`config.mk`:
```
export PLATFORM = asap7
export DESIGN_NAME = follower_lanes
export DESIGN_NICKNAME = d
export VERILOG_FILES = /design/src/rtl/follower_lanes_pkg.sv /design/src/rtl/follower_lanes_lane.sv /design/src/rtl/follower_lanes.sv
export SDC_FILE = /design/constraint.sdc
export NUM_CORES = 1
export LEC_CHECK = 0
export BUFFER_PORTS_ARGS = -buffer_cell BUFx2_ASAP7_75t_R
export CORE_MARGIN = 1
export CORE_UTILIZATION = 58
export CORNER = TC
export DETAILED_ROUTE_END_ITERATION = 7
export GPL_ROUTABILITY_DRIVEN = 0
export GPL_TIMING_DRIVEN = 0
export PLACE_DENSITY = 0.81
export SKIP_CTS_REPAIR_TIMING = 1
export SLEW_MARGIN = 25
export SYNTH_ARGS = -nofsm -noshare
export SYNTH_HDL_FRONTEND = slang
export SYNTH_HIERARCHICAL = 1
export SYNTH_MINIMUM_KEEP_SIZE = 0
export SYNTH_SLANG_ARGS = --single-unit
```
`constraint.sdc`:
```
# times in ps, capacitances in fF
create_clock -name clk -period 423 [get_ports clk]
set_input_delay 21.15 -clock clk [delete_from_list [all_inputs] [get_ports clk]]
set_output_delay 21.15 -clock clk [all_outputs]
set_load 5 [all_outputs]
```
`src/rtl/follower_lanes_pkg.sv`:
```
// Shared screen geometry, LFSR constants and lane state for the obstacle-lane block.
// Scroll step and screen size must agree with the vertical-scroll controller.
package follower_lanes_pkg;

    localparam int          SCREEN_W  = 640;
    localparam int          SCREEN_H  = 480;
    localparam int          MOVE_AMT  = 2;
    localparam logic [15:0] LFSR_MASK = 16'hB400;
    localparam logic [15:0] LFSR_SEED = 16'hACE1;

    typedef struct packed {
        logic [9:0] y;
        logic [9:0] x;
        logic       dir;
        logic [1:0] speed;
    } lane_t;

    // Galois LFSR, right-shifting; taps 16,14,13,11.
    function automatic logic [15:0] lfsr_step(input logic [15:0] cur);
        return {1'b0, cur[15:1]} ^ (cur[0] ? LFSR_MASK : 16'h0000);
    endfunction

    // (p - start) mod size for start < size; callers compare the result against an extent.
    function automatic logic [11:0] wrap_off(input logic [9:0] p, input logic [9:0] start,
                                             input logic [11:0] size);
        logic [11:0] d;
        d = {2'b00, p} - {2'b00, start};
        if (d[11])
            d = d + size;
        if (d >= size)
            d = d - size;
        return d;
    endfunction

endpackage

```
`src/rtl/follower_lanes_lane.sv`:
```
// One obstacle lane: vertical scroll with respawn, horizontal car motion,
// and the pixel / player footprint tests for this lane's car.
module follower_lane #(
    parameter int LANE_IDX   = 0,
    parameter int SCREEN_W   = 640,
    parameter int SCREEN_H   = 480,
    parameter int MOVE_AMT   = 2,
    parameter int LANE_PITCH = 120,
    parameter int CAR_W      = 32,
    parameter int CAR_H      = 24,
    parameter int PLAYER_W   = 16
) (
    input  logic       clk,
    input  logic       reset,
    input  logic       move_followers,
    input  logic       frame_tick,
    input  logic [9:0] rnd_x,
    input  logic       rnd_dir,
    input  logic [1:0] rnd_speed,
    input  logic [9:0] pix_x,
    input  logic [9:0] pix_y,
    input  logic [9:0] player_x,
    input  logic [9:0] player_y,
    output logic       pix_hit,
    output logic       player_hit
);
    import follower_lanes_pkg::*;

    localparam logic [11:0] W12     = 12'(SCREEN_W);
    localparam logic [11:0] H12     = 12'(SCREEN_H);
    localparam logic [9:0]  Y_RST   = 10'((LANE_IDX * LANE_PITCH) % SCREEN_H);
    localparam logic [9:0]  X_RST   = 10'((LANE_IDX * 160) % SCREEN_W);
    localparam logic        DIR_RST = (LANE_IDX % 2) != 0;

    lane_t       lane_reg;
    lane_t       lane_next;
    logic [10:0] y_sum;
    logic [10:0] x_fwd;
    logic [10:0] resp_x;
    logic        wrap;

    always_comb begin
        lane_next = lane_reg;
        y_sum     = {1'b0, lane_reg.y} + 11'(MOVE_AMT);
        wrap      = y_sum >= 11'(SCREEN_H);
        resp_x    = {1'b0, rnd_x ^ 10'(LANE_IDX)};
        if (resp_x >= 11'(SCREEN_W))
            resp_x = resp_x - 11'(SCREEN_W);
        x_fwd     = {1'b0, lane_reg.x} + {9'b0, lane_reg.speed};

        // A lane that wraps this cycle takes fresh respawn values and skips its horizontal step.
        if (move_followers && wrap) begin
            lane_next.y     = 10'(y_sum - 11'(SCREEN_H));
            lane_next.x     = resp_x[9:0];
            lane_next.dir   = rnd_dir;
            lane_next.speed = (rnd_speed == 2'd0) ? 2'd1 : rnd_speed;
        end else begin
            if (move_followers)
                lane_next.y = y_sum[9:0];
            if (frame_tick) begin
                if (lane_reg.dir)
                    lane_next.x = (x_fwd >= 11'(SCREEN_W)) ? 10'(x_fwd - 11'(SCREEN_W)) : x_fwd[9:0];
                else if (lane_reg.x < {8'b0, lane_reg.speed})
                    lane_next.x = 10'({1'b0, lane_reg.x} + 11'(SCREEN_W) - {9'b0, lane_reg.speed});
                else
                    lane_next.x = lane_reg.x - {8'b0, lane_reg.speed};
            end
        end
    end

    always_ff @(posedge clk) begin
        if (reset)
            lane_reg <= '{y: Y_RST, x: X_RST, dir: DIR_RST, speed: 2'd1};
        else
            lane_reg <= lane_next;
    end

    // Circular intervals overlap iff either start lies inside the other interval.
    assign pix_hit = (wrap_off(pix_x, lane_reg.x, W12) < 12'(CAR_W)) &&
                     (wrap_off(pix_y, lane_reg.y, H12) < 12'(CAR_H));

    assign player_hit = ((wrap_off(player_x, lane_reg.x, W12) < 12'(CAR_W)) ||
                         (wrap_off(lane_reg.x, player_x, W12) < 12'(PLAYER_W))) &&
                        ((wrap_off(player_y, lane_reg.y, H12) < 12'(CAR_H)) ||
                         (wrap_off(lane_reg.y, player_y, H12) < 12'(PLAYER_W)));

endmodule

```
`src/rtl/follower_lanes.sv`:
```
// Obstacle lanes that scroll with the background: shared LFSR, per-pixel
// obstacle query for the renderer and a sticky player-collision flag.
module follower_lanes #(
    parameter int          NUM_LANES  = 4,
    parameter int          MOVE_AMT   = follower_lanes_pkg::MOVE_AMT,
    parameter int          SCREEN_H   = follower_lanes_pkg::SCREEN_H,
    parameter int          SCREEN_W   = follower_lanes_pkg::SCREEN_W,
    parameter int          LANE_PITCH = 120,
    parameter int          CAR_W      = 32,
    parameter int          CAR_H      = 24,
    parameter int          PLAYER_W   = 16,
    parameter logic [15:0] LFSR_SEED  = follower_lanes_pkg::LFSR_SEED
) (
    input  logic       clk,
    input  logic       reset,
    input  logic       move_followers,
    input  logic       frame_tick,
    input  logic [9:0] pix_x,
    input  logic [9:0] pix_y,
    input  logic [9:0] player_x,
    input  logic [9:0] player_y,
    input  logic       clear_hit,
    output logic       obstacle_px,
    output logic       collision
);
    import follower_lanes_pkg::*;

    logic [15:0]          lfsr_reg;
    logic                 obstacle_px_reg;
    logic                 collision_reg;
    logic [NUM_LANES-1:0] pix_hit;
    logic [NUM_LANES-1:0] player_hit;
    logic                 pix_on_screen;

    for (genvar gi = 0; gi < NUM_LANES; gi++) begin : g_lane
        follower_lane #(
            .LANE_IDX   (gi),
            .SCREEN_W   (SCREEN_W),
            .SCREEN_H   (SCREEN_H),
            .MOVE_AMT   (MOVE_AMT),
            .LANE_PITCH (LANE_PITCH),
            .CAR_W      (CAR_W),
            .CAR_H      (CAR_H),
            .PLAYER_W   (PLAYER_W)
        ) u_lane (
            .clk            (clk),
            .reset          (reset),
            .move_followers (move_followers),
            .frame_tick     (frame_tick),
            .rnd_x          (lfsr_reg[15:6]),
            .rnd_dir        (lfsr_reg[0]),
            .rnd_speed      (lfsr_reg[2:1]),
            .pix_x          (pix_x),
            .pix_y          (pix_y),
            .player_x       (player_x),
            .player_y       (player_y),
            .pix_hit        (pix_hit[gi]),
            .player_hit     (player_hit[gi])
        );
    end

    assign pix_on_screen = (pix_x < 10'(SCREEN_W)) && (pix_y < 10'(SCREEN_H));

    always_ff @(posedge clk) begin
        if (reset) begin
            lfsr_reg        <= LFSR_SEED;
            obstacle_px_reg <= 1'b0;
            collision_reg   <= 1'b0;
        end else begin
            lfsr_reg        <= lfsr_step(lfsr_reg);
            obstacle_px_reg <= pix_on_screen && (|pix_hit);
            // A fresh overlap wins over clear_hit in the same cycle.
            collision_reg   <= (|player_hit) || (collision_reg && !clear_hit);
        end
    end

    assign obstacle_px = obstacle_px_reg;
    assign collision   = collision_reg;

endmodule

```
# Word level (Yosys, flattened, before mapping)
# Cells that the tools add are included.
# op_classes
n_reduce_logical	36
bitwise_logic	4
magnitude_cmp	66
mux	78
addsub	104
# op_table
operator	count
$mux W12	48
$sub A10 B10 Y11	24
$mux W10	24
$lt A12 B5 Y1 const B	16
$add A12 B10 Y12 const B	12
$add A12 B9 Y12 const B	12
$ge A12 B10 Y1 const B	12
$ge A12 B9 Y1 const B	12
$sub A12 B10 Y12 const B	12
$sub A12 B9 Y12 const B	12
$lt A12 B6 Y1 const B	8
$mux W20	4
$sub A10 B10 Y10 const B	8
$sub A10 B2 Y10	8
$add A10 B2 Y11	4
$add A10 B2 Y11 const B	4
$ge A11 B10 Y1 const B	4
$ge A11 B9 Y1 const B	4
$add A10 B10 Y10 const B	4
$ge A10 B10 Y1 const B	4
$lt A10 B2 Y1	4
$sub A10 B9 Y10 const B	4
$mux W16	1
$reduce_bool A2 Y1	8
11 further kinds	35
# word_totals
elab_cells	307
input_bits	45
register_bits	110
output_inout_bits	2

# Longest topological paths before layout
# Gate-level depths: netlist (run 1).
# depth
ltp_word	10
ltp_mapped	15

# Hierarchy
# The synthesis (run 1) kept the hierarchy.
# by_module_without_submodules
mod	area_per_inst_um2	cells_each	seq_area_each_um2	n_inst
follower_lane (g_lane[1].u_lane)	68.366	576	6.415	1
follower_lane (g_lane[0].u_lane)	67.651	559	6.415	1
follower_lane (g_lane[3].u_lane)	61.630	532	6.415	1
follower_lane (g_lane[2].u_lane)	61.557	525	6.415	1
follower_lanes	9.462	64	5.249	1

# Worst setup path before layout (run 1)
# Ideal clock, no wire load.
# synth_timing
kind	reg-to-reg
startpoint	reg g_lane[0].u_lane/lane_reg[15] (netlist name)
endpoint	reg obstacle_px_reg (netlist: obstacle_px)
stages_incl_launch_ff	15
setup_time_ps	20.5
slack_ps	-35.1
n_path_buf	1
arrival_time_ps	437.6
cell_sequence	DFFHQNx1 > BUFx4f > OA22x2 > AOI21x1 > FAx1 > MAJx2 > OA21x2 > OR2x2 > XOR2x2 > AND5x1 > OR3x1 > AND4x1 > OA211x2 > OR4x1 > AND5x2
# synth_between
elab_chain_cells	9
elab_cells_between_ends	10
# synth_lines
item	line_no	source
start, declared	follower_lanes_lane.sv:35	lane_t lane_reg;
start signal, assigned	follower_lanes_lane.sv:73	lane_reg <= '{y: Y_RST, x: X_RST, dir: DIR_RST, speed: 2'd1};
start signal, assigned	follower_lanes_lane.sv:75	lane_reg <= lane_next;
$sub A10 B10 Y11 *	follower_lanes_pkg.sv:27	d = {2'b00, p} - {2'b00, start};
$add A12 B9 Y12	follower_lanes_pkg.sv:29	d = d + size;
$mux W12 *	follower_lanes_pkg.sv:28	if (d[11])
$sub A12 B9 Y12 / $ge A12 B9 Y1 (equally long branches)	follower_lanes_pkg.sv:31, follower_lanes_pkg.sv:30	
$mux W12 *	follower_lanes_pkg.sv:30	if (d >= size)
$lt A12 B5 Y1 *	follower_lanes_lane.sv:80	(wrap_off(pix_y, lane_reg.y, H12) < 12'(CAR_H));
$logic_and A1 B1 Y1 *	follower_lanes_lane.sv:79	assign pix_hit = (wrap_off(pix_x, lane_reg.x, W12) < 12'(CAR_W)) &&
via pix_hit[0]	follower_lanes.sv:31	logic [NUM_LANES-1:0] pix_hit;
$reduce_or A4 Y1 *	follower_lanes.sv:71	obstacle_px_reg <= pix_on_screen && (|pix_hit);
$logic_and A1 B1 Y1 *	follower_lanes.sv:71	
end signal, assigned	follower_lanes.sv:71	
end, declared	follower_lanes.sv:29	logic obstacle_px_reg;
# Mark *: on every way through the listed nets, which the timed path passes. The rest lies on a longest branch.
# A chain may end at the register's enable or synchronous reset.

# Final worst setup path (run 1)
# Same ends and word-level chain as after synthesis.

==> results of run 1 <==
[synth_stat cells, drive strengths merged (26+ instances only)]
| master | instances | share of area |
|---|---|---|
| XNOR2 | 187 | 0.11 |
| INV | 162 | 0.027 |
| AND2 | 157 | 0.052 |
| NAND2 | 147 | 0.048 |
| AO21 | 141 | 0.046 |
| BUF | 133 | 0.045 |
| OR2 | 125 | 0.041 |
| XOR2 | 108 | 0.065 |
| DFFHQN | 106 | 0.12 |
| OA21 | 102 | 0.039 |
| OA211 | 95 | 0.041 |
| OR3 | 92 | 0.030 |
| AND3 | 80 | 0.026 |
| NOR2 | 75 | 0.025 |
| MAJ | 72 | 0.035 |
| AND4 | 53 | 0.020 |
| AOI21 | 45 | 0.020 |
| OR4 | 45 | 0.017 |
| AND5 | 35 | 0.016 |
| AO221 | 34 | 0.018 |
| OAI21 | 31 | 0.013 |
| AO211 | 28 | 0.024 |
| AOI211 | 27 | 0.018 |
| AO22 | 26 | 0.013 |
[area by class of cell]
class | instances | area (µm²) | area share
buffer | 132 | 12.1 | 0.0429
inverter | 162 | 7.19 | 0.0255
multi-input combinational | 1855 | 219 | 0.774
clock buffer | 12 | 2.06 | 0.00728
timing repair buffer | 82 | 6.56 | 0.0232
sequential | 106 | 31.0 | 0.110
tap | 158 | 4.61 | 0.0163
clock inverter | 3 | 0.262 | 0.000929
[worst paths after layout]
path | to | cells past startpoint | slack, ps | start
worst min register to register | lfsr_reg[6]$_SDFF_PP1_ | 1 | 48 | lfsr_reg[7]$_SDFF_PP1_
worst max-delay path | obstacle_px$_SDFF_PP0_ | 14 | -50 | g_lane[0].u_lane/lane_reg[15]$_SDFFE_PP0P_
worst min-delay path | collision$_SDFF_PP0_ | 4 | 11 | clear_hit
worst max register to register | obstacle_px$_SDFF_PP0_ | 14 | -50 | g_lane[0].u_lane/lane_reg[15]$_SDFFE_PP0P_
[power groups by stage]
stage	Sequential [mW]	Clock, mW	Combinational, mW
floorplan	0.339	0	0.638
global placement	0.341	0	0.720
detailed placement	0.342	0	0.731
CTS	0.330	0.208	0.732
global route	0.330	0.216	0.777
finish	0.329	0.208	0.748
[cell families after synthesis]
family | share of synthesized area
buffers and inverters | 0.0715
AOI/OAI and AO/OA | 0.294
xor gates and xnor gates | 0.176
and+or+nand+nor | 0.300
adders and majority gates | 0.0428
DFF | 0.115
[stage by stage]
| step | util | std cells | TNS [ps] | area, µm² | hold slack, ps |
|---|---|---|---|---|---|
| global route | 0.616 | 2510 | -85.9 | 282 | 9.31 |
| floorplan | - | 2256 | -29.7 | 269 | 15.9 |
| global placement | 0.603 | 2459 | -128 | 277 | 48.9 |
| CTS | 0.608 | 2474 | -117 | 279 | -7.58 |
| finish | 0.616 | 2510 | -70.1 | 282 | 11.0 |
| detailed placement | 0.603 | 2459 | -134 | 277 | 49.5 |
[metal layers]
layer  global-route usage  vias up  wire (µm)
M1                      -     8258          -
M2                  0.297    11844       2220
M3                  0.273     1335       3090
M4                 0.0201       76        650
M5                 0.0146        0         79
M6                      0        0          0
M7                      0        -          0
[worst max-delay path: stages, from the launching register on]
cell and delay, ps:
DFFHQNx1 62, BUFx6f 27, OA22x2 28, AOI21x1 17, FAx1 28, MAJx2 34
OA21x2 25, OR2x2 29, XOR2x2 36, AND5x1 38, OR3x1 20, AND4x1 29
OA211x2 32, OR4x1 20, AND5x2 31
==> flow_metrics.env, run 1 <==
export IMPL_drtAntennaViolNets=0
export IMPL_drtPass1Iterations=4
export IMPL_drive_gt1_frac=0.503
export IMPL_syn_cell_area_um2=269
export IMPL_io_buffer_count=45
export IMPL_die_h_um=23.5
export IMPL_maxCapViolCount=0
export IMPL_largest_reg_flops=88
export IMPL_core_area_um2=458
export IMPL_fmax_mhz=2120
export IMPL_yosysWarnings=36
export IMPL_cts_made_buffers=9
export IMPL_via_per_inst=8.57
export IMPL_grt_setup_unrepaired="true"
export IMPL_clock_skew_ps=3.98
export IMPL_crit_path_end_kind="flip-flop"
export IMPL_ys_seq_area_frac=0.115
export IMPL_power_total_mw=1.29
export IMPL_drt_iter0_drc=485
export IMPL_ios=47
export IMPL_clock_sinks=106
export IMPL_grt_pass1_vias=18902
export IMPL_worstMarginPinSlew_ps=113
export IMPL_cts_path_max_buffers=2
export IMPL_sequentialPowerShare=0.256
export IMPL_ir_drop_mv=2.09
export IMPL_layout_common_cells="XNOR2x2 (185), INVx1 (160), AND2x2 (155)"
export IMPL_start_kind="flip-flop"
export IMPL_worst_hold_path_type="in2reg"
export IMPL_power_density_nw_per_um2=4550
export IMPL_arrival_ps=519
export IMPL_synthFlopType="DFFHQNx1"
export IMPL_avgSynthCellArea_um2=0.119
export IMPL_slew_headroom=0.648
export IMPL_fin_crit_sh=1.12
export IMPL_cts_max_level=3
export IMPL_root_buffer="BUFx8"
export IMPL_die_x_um=23.5
export IMPL_async_flop_share=0
export IMPL_overflow=0
export IMPL_pre_cts_slack_ps=-57.9
export IMPL_num_vias=21513
export IMPL_synth_distinct_cells=57
export IMPL_final_common_cell="XNOR2x2"
export IMPL_violations="negative setup slack"
export IMPL_num_fill_cells=2337
export IMPL_ys_seq_elements=106
export IMPL_hold_viol_final=0
export IMPL_finalSetupViolCount=2
export IMPL_routed_wl_um=6040
export IMPL_cts_tree="done"
export IMPL_worstSetupPathType="reg2reg"
export IMPL_grt_usage=0.126
export IMPL_num_rows=79
export IMPL_power_leakage_nw=254
export IMPL_initial_core_util=0.586
export IMPL_post_drt_wl_per_cell_um=2.41
export IMPL_dp_hpwl_um=4720
export IMPL_antennaDiodeCount=0
export IMPL_synthesis_nets=2311
export IMPL_drc=0
export IMPL_cp_max_fo=7
export IMPL_status="finished with violations"
export IMPL_drv_slew=0
export IMPL_syn_inst=2256
export IMPL_fin_ws_ps=-49.5
export IMPL_pwr_share_comb=0.582
export IMPL_internal_power_mw=0.803
export IMPL_grt_max_degree=27
export IMPL_p_clk_frac=0.162
export IMPL_clk_transition_reported_paths_ps=21
export IMPL_die_area_um2=553
export IMPL_switchingPower_mw=0.482
export IMPL_nets=2403
export IMPL_switching_share=0.375
export IMPL_required_ps=469
export IMPL_area_delta_synth_final_pct=5.10
export IMPL_clk_latency_ps=58
export IMPL_grt_pass1_wl_um=9290
export IMPL_period_minus_slack_ps=473
Power figures use the tool's default switching activity.
==> inputs of run 2 (changes only) <==
- REMOVE_ABC_BUFFERS: not set -> 1
==> run 2 against run 1 <==
The run still ends with negative setup slack unresolved. Clock power about the same. Register-to-register slack got worse by 4 ps. Non-clock buffer count shrank 9. Critical path type unchanged.
==> flow_metrics.env, run 2 (synthesis gave the netlist of run 1 again) <==
export IMPL_status="finished with violations"
export IMPL_violations="negative setup slack"
export IMPL_drv_slew=0
export IMPL_core_area_um2=458
export IMPL_drtAntennaViolNets=0
export IMPL_die_x_um=23.5
export IMPL_cts_made_buffers=9
export IMPL_worstSetupPathType="reg2reg"
export IMPL_pwr_share_comb=0.572
export IMPL_ios=47
export IMPL_nets=2394
export IMPL_num_fill_cells=2246
export IMPL_fin_ws_ps=-53.6
export IMPL_wl_m2_um=2070
export IMPL_routed_wl_um=5970
export IMPL_arrival_ps=522
export IMPL_crit_path_end_kind="flip-flop"
export IMPL_worst_hold_path_type="in2reg"
export IMPL_overflow=0
export IMPL_grt_pass1_vias=18525
export IMPL_ir_drop_mv=2.33
export IMPL_antennaDiodeCount=0
export IMPL_dp_hpwl_um=4370
export IMPL_post_drt_wl_per_cell_um=2.38
export IMPL_dr_wl_m3_um=3160
export IMPL_pre_cts_slack_ps=-79.9
export IMPL_initial_core_util=0.586
export IMPL_via_per_inst=8.55
export IMPL_die_h_um=23.5
export IMPL_grt_pass1_wl_um=9020
export IMPL_layout_common_cells="XNOR2x2 (185), INVx1 (160), AND2x2 (155)"
export IMPL_clk_latency_ps=59
export IMPL_cp_max_fo=8
export IMPL_switchingPower_mw=0.489
export IMPL_drc=0
export IMPL_final_common_cell="XNOR2x2"
export IMPL_cts_path_max_buffers=2
export IMPL_clock_skew_ps=4.40
export IMPL_cts_tree="done"
export IMPL_clock_sinks=106
export IMPL_drive_gt1_frac=0.522
export IMPL_required_ps=468
export IMPL_start_kind="flip-flop"
export IMPL_root_buffer="BUFx8"
export IMPL_slew_headroom=0.378
export IMPL_num_rows=79
export IMPL_finalSetupViolCount=3
export IMPL_internal_power_mw=0.797
export IMPL_switching_share=0.380
export IMPL_hold_viol_final=0
export IMPL_power_density_nw_per_um2=4550
export IMPL_power_leakage_nw=260
export IMPL_maxCapViolCount=0
export IMPL_die_area_um2=553
export IMPL_period_minus_slack_ps=477
export IMPL_grt_usage=0.121
export IMPL_clk_transition_reported_paths_ps=22
export IMPL_drtPass1Iterations=4
export IMPL_fin_crit_sh=1.13
export IMPL_sequentialPowerShare=0.269
export IMPL_fin_hold_ws_ps=5.62
export IMPL_grt_max_degree=43
export IMPL_cts_max_level=3
export IMPL_fmax_mhz=2100
export IMPL_grt_setup_unrepaired="true"
export IMPL_io_buffer_count=45
export IMPL_drt_iter0_drc=501
export IMPL_worstMarginPinSlew_ps=199
export IMPL_num_vias=21404
export IMPL_p_clk_frac=0.159
export IMPL_largest_reg_flops=88
export IMPL_m4_length_um=675
export IMPL_area_delta_synth_final_pct=5.35
run 2: changes by cell type in the layout (fill, tap and decap cells not counted), moves of 2 or more:
cell      delta
BUFx10       -2
BUFx2       -72
BUFx4f       -5
DFFHQNx1    -45
BUFx6f       -5
BUFx3       +75
DFFHQNx2    +45
run 2: cell type report:
cell class / instances / area (µm²) / area share
Clock buffer: 11 / 1.76 / 0.00623
Clock inverter: 5 / 0.758 / 0.00268
Tap cell: 158 / 4.61 / 0.0163
Timing Repair Buffer: 205 / 18.4 / 0.0651
Inverter: 162 / 7.16 / 0.0253
Sequential cell: 106 / 31.7 / 0.112
Multi-Input combinational cell: 1855 / 219 / 0.773
run 2: per-layer routing:
metal,track usage,share of wire,vias up
M7,0,0,-
M6,0,0,0
M5,0.0107,0.0096,0
M4,0.0191,0.11,64
M3,0.272,0.53,1368
M2,0.276,0.35,11731
M1,-,-,8241
run 2: worst paths after layout:
check                                                                 from                                   endpoint  slack, ps  depth (start not counted)
worst min register to register                      lfsr_reg[7]$_SDFF_PP1_                     lfsr_reg[6]$_SDFF_PP1_         49                          1
worst min-delay path                                                 reset  g_lane[2].u_lane/lane_reg[4]$_SDFFE_PP0P_          6                          2
worst max-delay path            g_lane[0].u_lane/lane_reg[15]$_SDFFE_PP0P_                     obstacle_px$_SDFF_PP0_        -54                         14
worst max register to register  g_lane[0].u_lane/lane_reg[15]$_SDFFE_PP0P_                     obstacle_px$_SDFF_PP0_        -54                         14
run 2: metrics by stage:
stage	total power, mW	TNS [ps]	instances	cell area [µm²]	utilization
global placement	1.03	-184	2326	264	0.577
floorplan	0.943	-74.9	2123	257	-
detailed placement	1.05	-204	2328	265	0.578
finish	1.29	-78.8	2502	283	0.617
global route	1.32	-97.8	2502	283	0.617
CTS	1.24	-210	2344	268	0.584
run 2: worst max-delay path, cell delays in order, from the launching register on:
cell and delay [ps]:
DFFHQNx2 78, OA22x2 38, AOI21x1 18, FAx1 26
MAJx2 35, OA21x2 26, OR2x2 28, BUFx3 20
XNOR2x2 28, AND4x1 30, OR3x1 21, AND4x1 30
OA211x2 30, OR4x1 20, AND5x2 33
run 2: power by group through the flow:
stage	Combinational (mW)	Sequential (mW)	Clock, mW
floorplan	0.580	0.363	0
global placement	0.665	0.370	0
detailed placement	0.677	0.370	0
CTS	0.679	0.359	0.204
global route	0.764	0.348	0.212
finish	0.736	0.346	0.205
==> inputs of run 3 (changes only) <==
==> constraint.sdc (replaced) <==
# times in ps, capacitances in fF
create_clock -name clk -period 423 [get_ports clk]
set_input_delay 84.6 -clock clk [delete_from_list [all_inputs] [get_ports clk]]
set_output_delay 84.6 -clock clk [all_outputs]
set_load 5 [all_outputs]
==> run 3 against run 2 <==
The flow still finishes with violations (negative setup slack). Core utilization rose by 0.13 points. Non-clock buffer count rose by 4. Global-route usage did not move. Sequential power barely moved. Die area did not move. Maximum frequency fell by 1.1%.
==> flow_metrics.env, run 3 (synthesis gave the netlist of run 1 again) <==
export IMPL_routed_wl_um=5970
export IMPL_ios=47
export IMPL_hold_viol_final=0
export IMPL_dp_hpwl_um=4370
export IMPL_p_clk_frac=0.159
export IMPL_violations="negative setup slack"
export IMPL_area_delta_synth_final_pct=5.56
export IMPL_clk_transition_reported_paths_ps=21
export IMPL_slowest_stage="OR4x2"
export IMPL_cts_path_max_buffers=2
export IMPL_grt_pass1_wl_um=9020
export IMPL_worst_hold_path_type="reg2reg"
export IMPL_via_per_inst=8.51
export IMPL_initial_core_util=0.586
export IMPL_drt_iter0_drc=472
export IMPL_design_area_um2=284
export IMPL_start_kind="input pin"
export IMPL_nets=2398
export IMPL_final_cells=2506
export IMPL_layout_common_cells="XNOR2x2 (185), INVx1 (160), AND2x2 (155)"
export IMPL_cpPeakStageDelay_ps=51
export IMPL_core_area_um2=458
export IMPL_arrival_ps=535
export IMPL_fin_crit_sh=1.14
export IMPL_worstSetupPathType="in2reg"
export IMPL_die_area_um2=553
export IMPL_place_area_um2=265
export IMPL_die_h_um=23.5
export IMPL_grt_usage=0.121
export IMPL_clock_skew_ps=4.26
export IMPL_drv_slew=0
export IMPL_maxCapViolCount=0
export IMPL_ir_drop_mv=2.33
export IMPL_clk_latency_ps=59
export IMPL_required_ps=475
export IMPL_multi_input_area_um2=219
export IMPL_worstMarginPinSlew_ps=199
export IMPL_period_minus_slack_ps=482
export IMPL_crit_top_cell="OA211x2"
export IMPL_drive_gt1_frac=0.523
export IMPL_crit_buf_inv=1
export IMPL_io_buffer_count=45
export IMPL_overflow=0
export IMPL_drtAntennaViolNets=0
export IMPL_num_fill_cells=2249
export IMPL_fin_tns_setup_ps=-81.6
export IMPL_finalSetupViolCount=3
export IMPL_switchingPower_mw=0.490
export IMPL_internal_power_mw=0.800
export IMPL_grt_setup_unrepaired="true"
export IMPL_antennaDiodeCount=0
export IMPL_grt_pass1_vias=18525
export IMPL_status="finished with violations"
export IMPL_slew_headroom=0.380
export IMPL_seq_area_um2=31.7
export IMPL_grt_max_degree=43
export IMPL_drtPass1Iterations=4
export IMPL_clock_sinks=106
export IMPL_fmax_mhz=2070
export IMPL_pwr_share_comb=0.573
export IMPL_power_leakage_nw=261
export IMPL_fin_hold_ws_ps=48.7
export IMPL_place_inst=2328
export IMPL_cp_max_fo=24
export IMPL_final_common_cell="XNOR2x2"
export IMPL_crit_path_end_kind="flip-flop"
export IMPL_num_vias=21336
export IMPL_cts_made_buffers=9
export IMPL_cts_tree="done"
export IMPL_crit_chain="BUFx2 -> OR2x2 -> OA211x2 -> OR4x2 -> OA211x2 -> NOR2x2 -> XOR2x2 -> OA211x2 -> OA221x2 -> AND4x2 -> OR4x1 -> AND5x2"
export IMPL_power_density_nw_per_um2=4550
export IMPL_root_buffer="BUFx8"
export IMPL_num_rows=79
export IMPL_cts_max_level=3
export IMPL_post_drt_wl_per_cell_um=2.38
export IMPL_critPathTopFamily="simple AND/OR/NAND/NOR gates"
export IMPL_fin_ws_ps=-59.1
export IMPL_sequentialPowerShare=0.269
export IMPL_largest_reg_flops=88
export IMPL_drc=0
export IMPL_switching_share=0.380
export IMPL_die_x_um=23.5
## run 3: changes by cell type in the layout (fill, tap and decap cells not counted)
cell / delta
XOR2x1: -1
BUFx3: +18
BUFx2: -15
XOR2x2: +1
BUFx4f: +1
## run 3: through the flow
step | utilization | worst slack (ps) | total power [mW]
after floorplan | - | -45.3 | 0.943
after global placement | 0.577 | -116 | 1.03
after detailed placement | 0.578 | -121 | 1.05
after CTS | 0.584 | -79.9 | 1.24
after global routing | 0.619 | -65.0 | 1.33
final | 0.619 | -59.1 | 1.29
## run 3: final timing paths
kind,slack [ps],endpoint,cells past startpoint,from
hold reg to reg,49,lfsr_reg[6]$_SDFF_PP1_,1,lfsr_reg[7]$_SDFF_PP1_
setup / recovery,-59,obstacle_px$_SDFF_PP0_,12,pix_y[4]
hold / removal,49,lfsr_reg[6]$_SDFF_PP1_,1,lfsr_reg[7]$_SDFF_PP1_
setup reg to reg,-54,obstacle_px$_SDFF_PP0_,14,g_lane[0].u_lane/lane_reg[15]$_SDFFE_PP0P_
## run 3: final cells by class
cell class | count | share of cell area
Multi-Input combinational cell | 1855 | 0.771
Sequential cell | 106 | 0.112
Timing Repair Buffer | 209 | 0.0671
Inverter | 162 | 0.0252
Tap cell | 158 | 0.0162
Clock buffer | 11 | 0.00622
Clock inverter | 5 | 0.00267
## run 3: metal layers
layer	routed length (µm)	vias to the layer above	part of all wire	global-route usage
M1	-	8251	-	-
M6	0	0	0	0
M2	2100	11764	0.35	0.276
M4	646	51	0.11	0.0191
M7	0	-	0	0
M5	56	0	0.0094	0.0107
M3	3170	1270	0.53	0.272
## run 3: power by group through the flow
stage                     registers, mW  logic, mW  clock network (mW)
after floorplan                   0.363      0.580                   0
after global placement            0.370      0.665                   0
after detailed placement          0.370      0.677                   0
after CTS                         0.359      0.679               0.204
after global routing              0.347      0.767               0.212
final                             0.346      0.739               0.205
